### src/rtl/ppm_frame_scheduler_pkg.sv
// Shared constants, state encoding and slot-width helper for the PPM frame scheduler.
package ppm_pkg;

  typedef logic [1:0] chan_t;

  localparam chan_t CH_ROLL  = 2'd0;
  localparam chan_t CH_PITCH = 2'd1;
  localparam chan_t CH_THR   = 2'd2;
  localparam chan_t CH_YAW   = 2'd3;

  localparam logic [7:0] NEUTRAL  = 8'd116;
  localparam logic [7:0] THR_SAFE = 8'd0;

  localparam int SLOT_MIN_US  = 1000;
  localparam int SLOT_STEP_US = 4;
  localparam int V_CLAMP      = 250;

  typedef enum logic [1:0] {
    SEP,
    CHAN,
    END_SEP,
    SYNC
  } state_t;

  // Full slot width in us; clamping keeps the 12-bit result within 1000..2000.
  function automatic logic [11:0] slot_width(input logic [7:0] v);
    logic [7:0] vc;
    vc = (v > 8'(V_CLAMP)) ? 8'(V_CLAMP) : v;
    return 12'(SLOT_MIN_US) + 12'(SLOT_STEP_US) * {4'd0, vc};
  endfunction

endpackage

### src/rtl/ppm_frame_scheduler_if.sv
// Command inputs from the axis blocks and the PPM-side outputs of the scheduler.
interface ppm_frame_scheduler_if;
  import ppm_pkg::*;

  logic [7:0] roll_mag;
  logic [7:0] pitch_mag;
  logic [7:0] yaw_mag;
  logic [7:0] thr_mag;
  logic       track_valid;
  logic       ppm_out;
  logic       frame_start;
  chan_t      chan_idx;
  logic       failsafe;

  modport master (
    output roll_mag, pitch_mag, yaw_mag, thr_mag, track_valid,
    input  ppm_out, frame_start, chan_idx, failsafe
  );

  modport slave (
    input  roll_mag, pitch_mag, yaw_mag, thr_mag, track_valid,
    output ppm_out, frame_start, chan_idx, failsafe
  );
endinterface

### src/rtl/ppm_frame_scheduler_us_tick_gen.sv
// Microsecond prescaler: one-cycle tick on the last clock of every CLK_PER_US-cycle period.
module us_tick_gen #(
  parameter int CLK_PER_US = 65
) (
  input  logic clock,
  input  logic reset,
  input  logic en,
  output logic tick
);

  localparam int PW = (CLK_PER_US > 1) ? $clog2(CLK_PER_US) : 1;
  localparam logic [PW-1:0] PRE_MAX = PW'(CLK_PER_US - 1);

  logic [PW-1:0] pre_reg;

  always_ff @(posedge clock) begin
    if (reset) begin
      pre_reg <= '0;
    end else if (en) begin
      pre_reg <= (pre_reg == PRE_MAX) ? '0 : pre_reg + PW'(1);
    end
  end

  assign tick = en && (pre_reg == PRE_MAX);

endmodule

### src/rtl/ppm_frame_scheduler.sv
// Latches one command set per frame and emits it as a four-channel PPM train,
// substituting safe values after a run of frames without hand tracking.
module ppm_frame_scheduler
  import ppm_pkg::*;
#(
  parameter int         CLK_PER_US = 65,
  parameter int         FRAME_US   = 20000,
  parameter int         SEP_US     = 300,
  parameter logic [7:0] NEUTRAL    = ppm_pkg::NEUTRAL,
  parameter logic [7:0] THR_SAFE   = ppm_pkg::THR_SAFE,
  parameter int         FS_FRAMES  = 25
) (
  input logic                  clock,
  input logic                  reset,
  ppm_frame_scheduler_if.slave bus
);

  localparam int FW = (FRAME_US > 1) ? $clog2(FRAME_US) : 1;
  localparam int CW = $clog2(FS_FRAMES + 1);
  localparam logic [FW-1:0] FRAME_LAST = FW'(FRAME_US - 1);
  localparam logic [11:0]   SEP_LEN    = 12'(SEP_US);
  localparam logic [11:0]   SEP_LAST   = 12'(SEP_US - 1);
  localparam logic [CW-1:0] FS_MAX     = CW'(FS_FRAMES);

  state_t          state_reg, state_next;
  chan_t           chan_reg, chan_next;
  logic [11:0]     slot_cnt_reg, slot_cnt_next;
  logic [FW-1:0]   frame_cnt_reg, frame_cnt_next;
  logic            pending_reg;
  logic            frame_start_reg, frame_start_next;
  logic [CW-1:0]   fs_cnt_reg, fs_cnt_next;
  logic            failsafe_reg, failsafe_next;
  logic [3:0][7:0] live;
  logic [3:0][7:0] lat;
  logic [11:0]     chan_last;
  logic            tick;

  // Timebase is held at phase zero until the first frame starts, so every
  // frame begins exactly on a prescaler boundary.
  us_tick_gen #(
    .CLK_PER_US(CLK_PER_US)
  ) u_tick (
    .clock(clock),
    .reset(reset),
    .en   (!pending_reg),
    .tick (tick)
  );

  always_comb begin
    live           = '0;
    live[CH_ROLL]  = bus.roll_mag;
    live[CH_PITCH] = bus.pitch_mag;
    live[CH_THR]   = bus.thr_mag;
    live[CH_YAW]   = bus.yaw_mag;
  end

  assign chan_last = slot_width(lat[chan_reg]) - SEP_LEN - 12'd1;

  always_comb begin
    state_next       = state_reg;
    chan_next        = chan_reg;
    slot_cnt_next    = slot_cnt_reg;
    frame_cnt_next   = frame_cnt_reg;
    frame_start_next = 1'b0;
    if (pending_reg) begin
      state_next       = SEP;
      chan_next        = CH_ROLL;
      slot_cnt_next    = '0;
      frame_cnt_next   = '0;
      frame_start_next = 1'b1;
    end else if (tick) begin
      frame_cnt_next = frame_cnt_reg + FW'(1);
      case (state_reg)
        SEP: begin
          slot_cnt_next = slot_cnt_reg + 12'd1;
          if (slot_cnt_reg == SEP_LAST) begin
            state_next    = CHAN;
            slot_cnt_next = '0;
          end
        end
        CHAN: begin
          slot_cnt_next = slot_cnt_reg + 12'd1;
          if (slot_cnt_reg == chan_last) begin
            slot_cnt_next = '0;
            if (chan_reg == CH_YAW) begin
              state_next = END_SEP;
            end else begin
              state_next = SEP;
              chan_next  = chan_reg + 2'd1;
            end
          end
        end
        END_SEP: begin
          slot_cnt_next = slot_cnt_reg + 12'd1;
          if (slot_cnt_reg == SEP_LAST) begin
            state_next    = SYNC;
            slot_cnt_next = '0;
          end
        end
        SYNC: begin
          if (frame_cnt_reg == FRAME_LAST) begin
            state_next       = SEP;
            chan_next        = CH_ROLL;
            frame_cnt_next   = '0;
            frame_start_next = 1'b1;
          end
        end
        default: state_next = SEP;
      endcase
    end
  end

  always_ff @(posedge clock) begin
    if (reset) begin
      state_reg       <= SEP;
      chan_reg        <= CH_ROLL;
      slot_cnt_reg    <= '0;
      frame_cnt_reg   <= '0;
      pending_reg     <= 1'b1;
      frame_start_reg <= 1'b0;
    end else begin
      state_reg       <= state_next;
      chan_reg        <= chan_next;
      slot_cnt_reg    <= slot_cnt_next;
      frame_cnt_reg   <= frame_cnt_next;
      pending_reg     <= 1'b0;
      frame_start_reg <= frame_start_next;
    end
  end

  // The latch below consumes failsafe_next, so recovery applies to the very
  // frame in which tracking is seen again.
  always_comb begin
    if (bus.track_valid) begin
      fs_cnt_next = '0;
    end else if (fs_cnt_reg == FS_MAX) begin
      fs_cnt_next = fs_cnt_reg;
    end else begin
      fs_cnt_next = fs_cnt_reg + CW'(1);
    end
    failsafe_next = (fs_cnt_next == FS_MAX);
  end

  always_ff @(posedge clock) begin
    if (reset) begin
      fs_cnt_reg   <= '0;
      failsafe_reg <= 1'b0;
    end else if (frame_start_reg) begin
      fs_cnt_reg   <= fs_cnt_next;
      failsafe_reg <= failsafe_next;
    end
  end

  genvar gi;
  for (gi = 0; gi < 4; gi++) begin : g_lat
    localparam logic [7:0] SAFE_V = (gi == int'(CH_THR)) ? THR_SAFE : NEUTRAL;
    logic [7:0] val_reg;

    always_ff @(posedge clock) begin
      if (reset) begin
        val_reg <= SAFE_V;
      end else if (frame_start_reg) begin
        val_reg <= failsafe_next ? SAFE_V : live[gi];
      end
    end

    assign lat[gi] = val_reg;
  end

  assign bus.ppm_out     = pending_reg || (state_reg == CHAN) || (state_reg == SYNC);
  assign bus.frame_start = frame_start_reg;
  assign bus.chan_idx    = chan_reg;
  assign bus.failsafe    = failsafe_reg;

endmodule

### src/flat_wrapper.sv
// flat-port wrapper written by rule: the top's interface ports become plain ports
module ppm_frame_scheduler_flat import ppm_pkg::*;
#(
  parameter int         CLK_PER_US = 65,
  parameter int         FRAME_US   = 20000,
  parameter int         SEP_US     = 300,
  parameter logic [7:0] NEUTRAL    = ppm_pkg::NEUTRAL,
  parameter logic [7:0] THR_SAFE   = ppm_pkg::THR_SAFE,
  parameter int         FS_FRAMES  = 25
)
  (clock, reset, bus_roll_mag, bus_pitch_mag, bus_yaw_mag, bus_thr_mag, bus_track_valid, bus_ppm_out, bus_frame_start, bus_chan_idx, bus_failsafe);
  ppm_frame_scheduler_if bus_i ();
  input logic clock;
  input logic reset;
  input wire logic [$bits(bus_i.roll_mag)-1:0] bus_roll_mag;
  input wire logic [$bits(bus_i.pitch_mag)-1:0] bus_pitch_mag;
  input wire logic [$bits(bus_i.yaw_mag)-1:0] bus_yaw_mag;
  input wire logic [$bits(bus_i.thr_mag)-1:0] bus_thr_mag;
  input wire logic [$bits(bus_i.track_valid)-1:0] bus_track_valid;
  output wire logic [$bits(bus_i.ppm_out)-1:0] bus_ppm_out;
  output wire logic [$bits(bus_i.frame_start)-1:0] bus_frame_start;
  output wire logic [$bits(bus_i.chan_idx)-1:0] bus_chan_idx;
  output wire logic [$bits(bus_i.failsafe)-1:0] bus_failsafe;
  assign bus_i.roll_mag = bus_roll_mag;
  assign bus_i.pitch_mag = bus_pitch_mag;
  assign bus_i.yaw_mag = bus_yaw_mag;
  assign bus_i.thr_mag = bus_thr_mag;
  assign bus_i.track_valid = bus_track_valid;
  assign bus_ppm_out = bus_i.ppm_out;
  assign bus_frame_start = bus_i.frame_start;
  assign bus_chan_idx = bus_i.chan_idx;
  assign bus_failsafe = bus_i.failsafe;
  ppm_frame_scheduler #(.CLK_PER_US(CLK_PER_US), .FRAME_US(FRAME_US), .SEP_US(SEP_US), .NEUTRAL(NEUTRAL), .THR_SAFE(THR_SAFE), .FS_FRAMES(FS_FRAMES)) u_core (.clock(clock), .reset(reset), .bus(bus_i));
endmodule
### config.mk
export PLATFORM = ihp-sg13g2
export DESIGN_NAME = ppm_frame_scheduler_flat
export DESIGN_NICKNAME = d
export VERILOG_FILES = /design/src/rtl/ppm_frame_scheduler_pkg.sv /design/src/rtl/ppm_frame_scheduler_if.sv /design/src/rtl/ppm_frame_scheduler_us_tick_gen.sv /design/src/rtl/ppm_frame_scheduler.sv /design/src/flat_wrapper.sv
export SDC_FILE = /design/constraint.sdc
export NUM_CORES = 1
export LEC_CHECK = 0
export BUFFER_PORTS_ARGS = -buffer_cell sg13g2_buf_2
export CORE_UTILIZATION = 45
export DETAILED_ROUTE_END_ITERATION = 10
export PLACE_DENSITY_LB_ADDON = 0.25
export SLEW_MARGIN = 20
export SYNTH_ARGS = -nofsm -noshare
export SYNTH_HDL_FRONTEND = slang
export SYNTH_SLANG_ARGS = --single-unit
### constraint.sdc
create_clock -name clock -period 4.45 [get_ports clock]
set_input_delay 0.6675 -clock clock [delete_from_list [all_inputs] [get_ports clock]]
set_output_delay 0.6675 -clock clock [all_outputs]
set_load 0.02 [all_outputs]
==> metrics.txt, run 1 <==
Slew headroom 82.20%; via total after detailed routing 3387; Total Routing Usage GR 6.465%; setup violation total in the final timing report 0; slew at the pin with the worst max-slew slack 0.4463 ns; commonest register cell after synthesis sg13g2_dfrbpq_1; critical path data arrival time 2.49 ns; hold violation total from the final report 0; Routed WL 12450 microns; area occupied by registers 3821 sq um; setup fix buffers added after clock tree synthesis 0; violated checks fanout limit; CTS tree done; full die area 27530 sq um; vias in the first global route 3573; largest net degree at the start of global routing 17; core region area 16780 sq um; top cell family by delay on the critical path compound AO/OA/AOI/OAI gates; minimum setup slack among reg-to-reg paths 2.17 ns; Reg2Reg Depth 9; Hold Path Origin u_core.g_lat[2].val_reg[2]$_SDFFE_PP0P_; critical register-to-register path endpoint u_core.slot_cnt_reg[4]$_SDFFE_PP0P_; count of fill cells added during filler insertion 964; cell internal power dissipation 0.001253 W; initial cell density of the core 45.97%; Placement Rows 34; status finished, violations left; critical path peak fanout 8; post-synthesis area per instance 16.66 sq um; worst ir drop on vdd 2917 uV; cell chain of the critical path buf_1 > mux4_1 > xnor2_1 > nor4_1 > o21ai_1 > a22oi_1 > nand3_1 > o21ai_1 > nor2_1; n_taps 0; routed len/inst 20.99 microns; DP HPWL 9747 microns; ratio of cells with drive above 1 in the final layout 9.444%; cell count of the worst hold path 2; area used by multi-input combinational logic 3471 sq um; share of total power in sequential cells 64.9%; first-pass GRT wire length 20840 microns; number of nets still failing antenna checks after routing 0; startpoint types flop; total power draw 0.001479 W; flip-flop count of the largest register, all copies and words added 32; Min Clock Period, post-route 2.278 ns; final worst path period share 51.19%; number of detailed-routing iterations run before antenna repair 4; flip-flop and latch count after synthesis 78; core utilization of the finished layout 53.08%; cell taking the most area after synthesis sg13g2_dfrbpq_1; Max Cap Viol 0; Slowest Stage Delay on Critical Path 0.39 ns; capturing element type of the critical path flop; Die Span Y 165.9 microns; unrepaired setup endpoints after global routing false; I/O Buffers 39; Cell Area, Placed 8504 sq um; Layout Skew 0.005353 ns; net load switching power 0.0002250 W; sequential-to-total area share from yosys stat 49.54%; clock insertion delay at the later pin of the skew report 0.34 ns; worst-case clock buffer depth 2; Total Neg Setup Slack 0 ns; slowest stage cell, crit path sg13g2_mux4_1; synthesis warning total 1; kind of critical path flop to flop; master cell of the clock root buffer sg13g2_buf_4; number of buffers created by CTS 17; number of instances in the synthesized netlist 463; worst slack on hold paths 0.3008 ns; path category of the worst min-delay check flop to flop; count of antenna diodes in the layout 0; post-synth top area share 49.54%; Initial DRC Count 157; portion of total power attributed to combinational logic 4.4%; Required @ worst endpoint 4.66 ns; DR vias/cell 5.712; I/O pin count 40; Sw Share 15.22%; growth of design area from synthesis to finish 15.48%; cell seen most often among critical-path stages sg13g2_o21ai_1; total count of max-transition violations in the final report 0; total non-filler cell area in the finished layout 8907 sq um; number of buffer and inverter instances along the worst setup path 1; commonest cells in the netlist sg13g2_dfrbpq_1, sg13g2_nand2_1, sg13g2_nor2_1, sg13g2_nand3_1, sg13g2_a21oi_1; H-tree levels 4; Critical Path Source u_core.bus.chan_idx[0]$_SDFFE_PP0P_; number of DRC violations after detailed routing 0; worst hold endpoint u_core.g_lat[2].val_reg[2]$_SDFFE_PP0P_; Die Width 165.9 microns; Crit Reg-Reg Startpoint u_core.bus.chan_idx[0]$_SDFFE_PP0P_; CTS hold repair buffers 0; CTS-repair resized insts 0; clock slew at reported path FFs 0.04 ns; main area contributors after synthesis sg13g2_dfrbpq_1, sg13g2_nand2_1, sg13g2_nand3_1; number of max-fanout violations in the final report 1; post-synth design cell area 7713 sq um; Leak Pwr 525.1 nW; gp weighted congestion 0.4918; global route overflow 0; number of distinct library cells after synthesis 30; Peak Freq 0.4390 GHz; total clock sinks 78; Clk pwr share 30.7%; library cell with the highest instance count after synthesis sg13g2_dfrbpq_1; final layout net count 628; Power Dens Cells 166.0 nW/um^2; number of antenna violations at the first check in global routing 0
layout by cell type (no fill, tap or decap), types with 8 or more instances in the layout:
cell type        synthesis  routed
sg13g2_nand3_1          36      36
sg13g2_nand3b_1         15      15
sg13g2_o21ai_1          30      30
sg13g2_nor2_1           45      45
sg13g2_mux4_1            8       8
sg13g2_xnor2_1          15      15
sg13g2_a21oi_1          35      35
sg13g2_nand2b_1         19      19
sg13g2_buf_2             1      39
sg13g2_nor4_1           10      10
sg13g2_nand2_1          47      47
sg13g2_nor3_1           12      12
sg13g2_inv_1            15      17
sg13g2_nor2b_1          10      10
sg13g2_buf_1            30      29
sg13g2_dfrbpq_1         78      78
sg13g2_xor2_1           17      17
sg13g2_tiehi             1      78
sg13g2_buf_8             0      16
kinds of logic after synthesis:
kind of cell / Yosys count / share of synthesized area [%]
simple gates: 221 / 25.78
flops: 78 / 49.54
compound gates: 71 / 8.537
buf+inv: 49 / 5.364
xor+xnor: 32 / 6.022
mux: 11 / 4.658
other cells: 1 / 0.09410
through the flow:
step                      std cells  setup slack, ns
after floorplan                 540            2.716
after global placement          574            2.306
after detailed placement        574            2.206
after CTS                       593            2.194
after global routing            593            1.983
final                           593            2.172
worst min-delay path, cell delays in order (launching register included):
cell and delay, ns:
sg13g2_dfrbpq_1 0.18, sg13g2_nand2_1 0.04, sg13g2_a21oi_1 0.05
final cells by class:
cell class / count / share of cell area [%]
Sequential cell: 78 / 42.90
Multi-Input combinational cell: 335 / 38.97
Timing Repair Buffer: 68 / 6.335
Tie cell: 78 / 6.356
Clock inverter: 2 / 0.1222
Clock buffer: 17 / 4.400
Inverter: 15 / 0.9167
worst max-delay path by stage:
stage | slack, ns | to | depth (start not counted)
2_1_floorplan | 2.72 | u_core.slot_cnt_reg[10]$_SDFFE_PP0P_ | 10
3_3_place_gp | 2.31 | u_core.slot_cnt_reg[9]$_SDFFE_PP0P_ | 9
3_5_place_dp | 2.21 | u_core.slot_cnt_reg[4]$_SDFFE_PP0P_ | 9
4_1_cts | 2.19 | u_core.slot_cnt_reg[4]$_SDFFE_PP0P_ | 9
5_1_grt | 1.98 | u_core.slot_cnt_reg[10]$_SDFFE_PP0P_ | 9
6_report | 2.17 | u_core.slot_cnt_reg[4]$_SDFFE_PP0P_ | 9
power by group through the flow:
stage | logic, W | registers, W | clock network (W)
after floorplan | 0.0000428 | 0.000967 | 0
after global placement | 0.0000622 | 0.000970 | 0
after CTS | 0.0000637 | 0.000960 | 0.000466
after global routing | 0.0000730 | 0.000961 | 0.000491
after detailed placement | 0.0000635 | 0.000970 | 0
final | 0.0000648 | 0.000960 | 0.000454
routing by layer:
layer   global-route usage, %  wire, microns  part of all wire [%]
Metal2                  16.08           6470                    52
Metal4                      0            283                   2.3
Metal3                  10.41           5690                    46
Metal5                      0              0                     0
Power figures use the tool's default switching activity.
==> run 2, diff against run 1 <==
--- a/config.mk
+++ b/config.mk
@@ -5,6 +5,7 @@
 export SDC_FILE = /design/constraint.sdc
 export NUM_CORES = 1
 export LEC_CHECK = 0
+export ABC_AREA = 1
 export BUFFER_PORTS_ARGS = -buffer_cell sg13g2_buf_2
 export CORE_UTILIZATION = 45
 export DETAILED_ROUTE_END_ITERATION = 10
==> constraint.sdc (replaced) <==
create_clock -name clock -period 2.4 [get_ports clock]
set_input_delay 0.36 -clock clock [delete_from_list [all_inputs] [get_ports clock]]
set_output_delay 0.36 -clock clock [all_outputs]
set_load 0.02 [all_outputs]
==> run 2 against run 1 <==
Compared with the run above:
- the flow still finishes with violations (fanout limit)
- global-route usage rose by 0.61 points
- sequential power rose by 87%
- clock power rose by 85%
- clock-buffer cell count did not move
- clock skew fell by 0.0017 ns
- register-to-register slack got worse by 2.1 ns
- core utilization rose by 2.8 points
- fmax fell by 0.83%
- synthesized area rose by 3.7%
- setup slack got worse by 2.1 ns
==> metrics.txt, run 2 <==
clock slew at reported path FFs 0.03 ns; ratio of cells with drive above 1 in the final layout 16.19%; most used cells in the layout excluding fill and tap cells sg13g2_nor2_1, sg13g2_tiehi, sg13g2_nand2_1, sg13g2_dfrbpq_1, sg13g2_inv_1; Clk pwr share 29.9%; DR vias/cell 5.457; final layout net count 764; endpoint of the worst setup timing path u_core.slot_cnt_reg[3]$_SDFFE_PP0P_; number of detailed-routing iterations run before antenna repair 4; count of fill cells added during filler insertion 988; commonest register cell after synthesis sg13g2_dfrbpq_1; via total after detailed routing 3978; final worst path period share 95.71%; critical register-to-register path endpoint u_core.slot_cnt_reg[3]$_SDFFE_PP0P_; number of distinct library cells after synthesis 32; Slew headroom 88.46%; Crit Reg-Reg Startpoint u_core.bus.chan_idx[0]$_SDFFE_PP0P_; number of buffers created by CTS 17; Power Dens Cells 293.2 nW/um^2; status finished, violations left; I/O Buffers 39; Hold Path Origin reset; worst-case clock buffer depth 2; Reg2Reg Depth 23; first-pass GRT wire length 23530 microns; flip-flop and latch count after synthesis 78; Max Cap Viol 0; total power draw 0.002802 W; critical path data arrival time 2.51 ns; number of max-fanout violations in the final report 1; critical path peak fanout 6; Leak Pwr 505.0 nW; Die Width 168.3 microns; slew at the pin with the worst max-slew slack 0.2893 ns; I/O pin count 40; largest net degree at the start of global routing 17; cell chain of the critical path inv_4 > buf_4 > nand2b_1 > nand3_1 > nand2_2 > nand2_1 > nor2_2 > nand3_1 > buf_2 > nand2_2 > nand3_1 > nand2_2 > nor2_2 > inv_4 > nand2_2 > nand2_2 > nand3_1 > nand2_1 > nand3_1 > nand2_2 > o21ai_1 > nor2_2 > nor3_2; cell taking the most area after synthesis sg13g2_dfrbpq_1; capturing element type of the critical path flop; number of DRC violations after detailed routing 0; clock insertion delay at the later pin of the skew report 0.33 ns; Die Span Y 168.3 microns; vias in the first global route 3983; Routed WL 14330 microns; unrepaired setup endpoints after global routing true; cell internal power dissipation 0.002350 W; Initial DRC Count 199; Peak Freq 0.4353 GHz; total clock sinks 78; number of nets still failing antenna checks after routing 0; growth of design area from synthesis to finish 19.43%; net load switching power 0.0004511 W; Required @ worst endpoint 2.61 ns; share of total power in sequential cells 64.1%; Placement Rows 34; commonest cells in the netlist sg13g2_nor2_1, sg13g2_nand2_1, sg13g2_dfrbpq_1, sg13g2_inv_1, sg13g2_nand3_1; initial cell density of the core 46.83%; Critical Path Source u_core.bus.chan_idx[0]$_SDFFE_PP0P_; synthesis warning total 1; gp weighted congestion 0.4703; CTS hold repair buffers 0; hold violation total from the final report 0; full die area 28340 sq um; Slowest Stage Delay on Critical Path 0.23 ns; count of antenna diodes in the layout 0; number of instances in the synthesized netlist 565; master cell of the clock root buffer sg13g2_buf_4; most common cell after layout, fill and taps aside sg13g2_nor2_1; setup violation total in the final timing report 0; post-synth top area share 47.76%; violated checks fanout limit; main area contributors after synthesis sg13g2_dfrbpq_1, sg13g2_nor2_1, sg13g2_nand2_1; total count of max-transition violations in the final report 0; number of antenna violations at the first check in global routing 0; post-synthesis area per instance 14.16 sq um; minimum setup slack among reg-to-reg paths 0.10 ns; DP HPWL 11120 microns; startpoint types flop; path category of the worst min-delay check input pin to flop; global route overflow 0; Min Clock Period, post-route 2.297 ns; Total Routing Usage GR 7.076%; routed len/inst 19.66 microns; worst ir drop on vdd 5923 uV; n_taps 0; Total Neg Setup Slack 0 ns; Sw Share 16.10%; portion of total power attributed to combinational logic 6.0%; Layout Skew 0.003655 ns; H-tree levels 4; core region area 17090 sq um; slowest stage cell, crit path sg13g2_dfrbpq_2; flip-flop count of the largest register, all copies and words added 32; CTS tree done; core utilization of the finished layout 55.92%; post-synth design cell area 8002 sq um; cell seen most often among critical-path stages sg13g2_nand2_2; kind of critical path flop to flop; library cell with the highest instance count after synthesis sg13g2_nor2_1; sequential-to-total area share from yosys stat 47.76%
[run 2: kinds of logic after synthesis]
| group | count (synthesis) | synth area share [%] |
|---|---|---|
| xor+xnor | 5 | 0.9071 |
| buf+inv | 89 | 8.187 |
| flops | 78 | 47.76 |
| compound gates | 67 | 8.244 |
| simple gates | 325 | 34.81 |
| other cells | 1 | 0.09071 |
[run 2: how the worst min path moves through the flow]
stage                                       endpoint  slack (ns)  cells past startpoint
4_1_cts        u_core.u_tick.pre_reg[4]$_SDFFE_PP0N_        0.19                      2
6_report       u_core.u_tick.pre_reg[4]$_SDFFE_PP0N_        0.21                      2
3_3_place_gp    u_core.frame_cnt_reg[1]$_SDFFE_PP0P_        0.28                      2
2_1_floorplan   u_core.frame_cnt_reg[1]$_SDFFE_PP0P_        0.26                      2
3_5_place_dp    u_core.frame_cnt_reg[1]$_SDFFE_PP0P_        0.28                      2
5_1_grt        u_core.u_tick.pre_reg[4]$_SDFFE_PP0N_        0.19                      2
[run 2: area by class of cell]
cell class	instances	area [sq um]	share of cell area [%]
inverters	69	424.6	4.443
multi-input cells	397	3560	37.25
clock inverters	2	10.89	0.1139
repair buffers	88	778.4	8.145
clock buffers	17	391.9	4.101
tie cells	78	566.1	5.924
flip-flops and latches	78	3825	40.02
[run 2: what timing repair did]
item,CTS,global route
setup buffers,2,21
setup endpoints to repair,7,13
resized for setup,1,21
pin swaps,0,26
[run 2: worst max-delay path: cells and delay by family, from the launching register on]
family	cells	cell delay, ns
buffers and inverters	4	0.29
AO/OA/AOI/OAI	1	0.10
AND/OR/NAND/NOR	18	1.55
flip-flops	1	0.23
[run 2: metal layers]
metal	vias up	wire, microns	track usage [%]
Metal5	-	0	0
Metal4	0	422	0.1445
Metal3	81	5916	10.85
Metal2	1728	7996	18.15
Metal1	2169	-	-
[run 2: power groups by stage]
stage,combinational (W),sequential (W),clock [W]
2_1_floorplan,0.000110,0.00181,0
3_3_place_gp,0.000153,0.00181,0
3_5_place_dp,0.000157,0.00181,0
4_1_cts,0.000158,0.00180,0.000867
5_1_grt,0.000189,0.00180,0.000919
6_report,0.000167,0.00180,0.000838
[run 2: metrics by stage]
step | hold slack (ns) | instances | setup slack [ns] | cell area (sq um)
after global routing | 0.1884 | 729 | -0.07404 | 9556
final | 0.2067 | 729 | 0.1029 | 9556
after detailed placement | 0.2844 | 687 | -0.01734 | 8896
after CTS | 0.1897 | 708 | 0.01730 | 9315
after floorplan | 0.2644 | 642 | 0.3223 | 8560
after global placement | 0.2766 | 687 | 0.1023 | 8896
==> run 3, diff against run 2 <==
--- a/config.mk
+++ b/config.mk
@@ -5,7 +5,6 @@
 export SDC_FILE = /design/constraint.sdc
 export NUM_CORES = 1
 export LEC_CHECK = 0
-export ABC_AREA = 1
 export BUFFER_PORTS_ARGS = -buffer_cell sg13g2_buf_2
 export CORE_UTILIZATION = 45
 export DETAILED_ROUTE_END_ITERATION = 10
==> run 3 against run 2 <==
Compared with the run above:
- the run still ends with fanout limit unresolved
- hold slack better by 0.0081 ns
- setup slack better by 0.26 ns
- wire length is 11% lower
- first-iteration DRC count is 19% lower
- sequential share of layout area is 2.8 points higher
- largest power group unchanged
- non-clock buffer count is 17 lower
- critical path depth is 14 lower
- clock power hardly changed
- total power is 2.2% lower
- register-to-register slack better by 0.26 ns
- critical endpoint is now u_core.slot_cnt_reg[9]$_SDFFE_PP0P_
- core utilization is 2.7 points lower
==> metrics.txt, run 3 (synthesis results as in run 1) <==
status finished, violations left; violated checks fanout limit; CTS hold repair buffers 0; slowest stage cell, crit path sg13g2_mux4_1; via total after detailed routing 3367; growth of design area from synthesis to finish 15.78%; H-tree levels 4; core utilization of the finished layout 53.22%; DR vias/cell 5.649; setup fix buffers added after clock tree synthesis 0; total clock sinks 78; Min Clock Period, post-route 2.039 ns; hold violation total from the final report 0; full die area 27530 sq um; clock slew at reported path FFs 0.03 ns; slew at the pin with the worst max-slew slack 0.3748 ns; count of antenna diodes in the layout 0; gp weighted congestion 0.4956; Cell Area, Placed 8528 sq um; worst slack on hold paths 0.2148 ns; critical path data arrival time 2.25 ns; total routed wire length on the Metal2 layer 6736 microns; Reg2Reg Depth 9; final layout net count 631; cell chain of the critical path buf_2 > mux4_1 > xnor2_1 > nor4_1 > a221oi_1 > a22oi_1 > nand3_1 > o21ai_1 > nor2_1; Leak Pwr 520.3 nW; clock insertion delay at the later pin of the skew report 0.33 ns; number of antenna violations at the first check in global routing 0; routed len/inst 21.46 microns; Routed WL 12790 microns; most used cells in the layout excluding fill and tap cells sg13g2_dfrbpq_1, sg13g2_tiehi, sg13g2_nand2_1, sg13g2_nor2_1, sg13g2_buf_2; Required @ worst endpoint 2.61 ns; number of max-fanout violations in the final report 1; I/O pin count 40; largest net degree at the start of global routing 17; wire length on Metal3 5701 microns; Slew headroom 85.05%; Max Cap Viol 0; Total Routing Usage GR 6.618%; setup violation total in the final timing report 0; Die Span Y 165.9 microns; total placed cells including tap cells 577; ratio of cells with drive above 1 in the final layout 9.564%; Peak Freq 0.4904 GHz; Total Neg Setup Slack 0 ns; startpoint types flop; worst-case clock buffer depth 2; wire length on Metal4 351 microns; global route overflow 0; cell count of the worst hold path 3; Placement Rows 34; number of buffers created by CTS 17; Slowest Stage Delay on Critical Path 0.33 ns; flip-flop count of the largest register, all copies and words added 32; I/O Buffers 39; number of nets still failing antenna checks after routing 0; initial cell density of the core 45.97%; total count of max-transition violations in the final report 0; worst ir drop on vdd 2195 uV; filler-free cell count of the finished design 596; critical path peak fanout 8; number of DRC violations after detailed routing 0; DP HPWL 10020 microns; vias in the first global route 3512; CTS tree done; CTS-repair resized insts 0; Layout Skew 0.007161 ns; first-pass GRT wire length 21190 microns; core region area 16780 sq um; unrepaired setup endpoints after global routing false; master cell of the clock root buffer sg13g2_buf_4; total non-filler cell area in the finished layout 8930 sq um; final worst path period share 84.97%; Die Width 165.9 microns; number of detailed-routing iterations run before antenna repair 4; Power Dens Cells 306.9 nW/um^2; Initial DRC Count 162; n_taps 0; kind of critical path flop to flop; capturing element type of the critical path flop; path category of the worst min-delay check input pin to flop
[run 3: changes by cell type in the layout (fill, tap and decap cells not counted), sizes merged, moves of 6 or more]
cell    before  now
inv         71   17
buf        105   88
nor3        38   12
xnor2        4   15
a22oi       23    5
xor2         1   17
nor2        98   45
nand2       98   47
nand2b       9   19
and3         0    6
nand3b       2   15
mux4         0    8
nor2b       18   10
a21oi       18   35
[run 3: cell type report]
class,count,area [sq um]
Multi-Input combinational cell,335,3471
Sequential cell,78,3821
Inverter,15,81.65
Timing Repair Buffer,71,587.9
Clock inverter,2,10.89
Tie cell,78,566.1
Fill cell,974,7849
Clock buffer,17,391.9
[run 3: critical path, delay by kind of cell, from the launching register on]
kind                      cells  cell delay [ns]
buffers and inverters         1             0.23
AOI/OAI and AO/OA             3             0.51
muxes                         1             0.33
DFF                           1             0.24
xor gates and xnor gates      1             0.18
and+or+nand+nor               3             0.43
[run 3: metal layers]
layer / part of all wire [%] / track usage (%) / up-vias
Metal5: 0 / 0 / -
Metal4: 2.7 / 0 / 0
Metal2: 53 / 16.63 / 1441
Metal3: 45 / 10.54 / 75
Metal1: - / - / 1851
[run 3: path summary, 6_finish.rpt]
kind / start / endpoint / slack, ns
hold / removal: bus_yaw_mag[1] / u_core.g_lat[3].val_reg[1]$_SDFFE_PP0P_ / 0.21
setup reg to reg: u_core.bus.chan_idx[0]$_SDFFE_PP0P_ / u_core.slot_cnt_reg[9]$_SDFFE_PP0P_ / 0.36
setup / recovery: u_core.bus.chan_idx[0]$_SDFFE_PP0P_ / u_core.slot_cnt_reg[9]$_SDFFE_PP0P_ / 0.36
hold reg to reg: u_core.g_lat[1].val_reg[3]$_SDFFE_PP0P_ / u_core.g_lat[1].val_reg[3]$_SDFFE_PP0P_ / 0.30
[run 3: per-stage QoR]
step                setup WS, ns  power, W
floorplan                 0.6661  0.001873
global placement          0.4360  0.001914
detailed placement        0.3831  0.001917
CTS                       0.3751  0.002765
global route              0.1158  0.002837
finish                    0.3607  0.002741
[run 3: power breakdown]
group	switching (W)	total, W	internal (W)
combinational	0.0000683	0.000119	0.0000507
clock	0.000335	0.000840	0.000504
sequential	0.0000134	0.00178	0.00177
total	0.000417	0.00274	0.00232
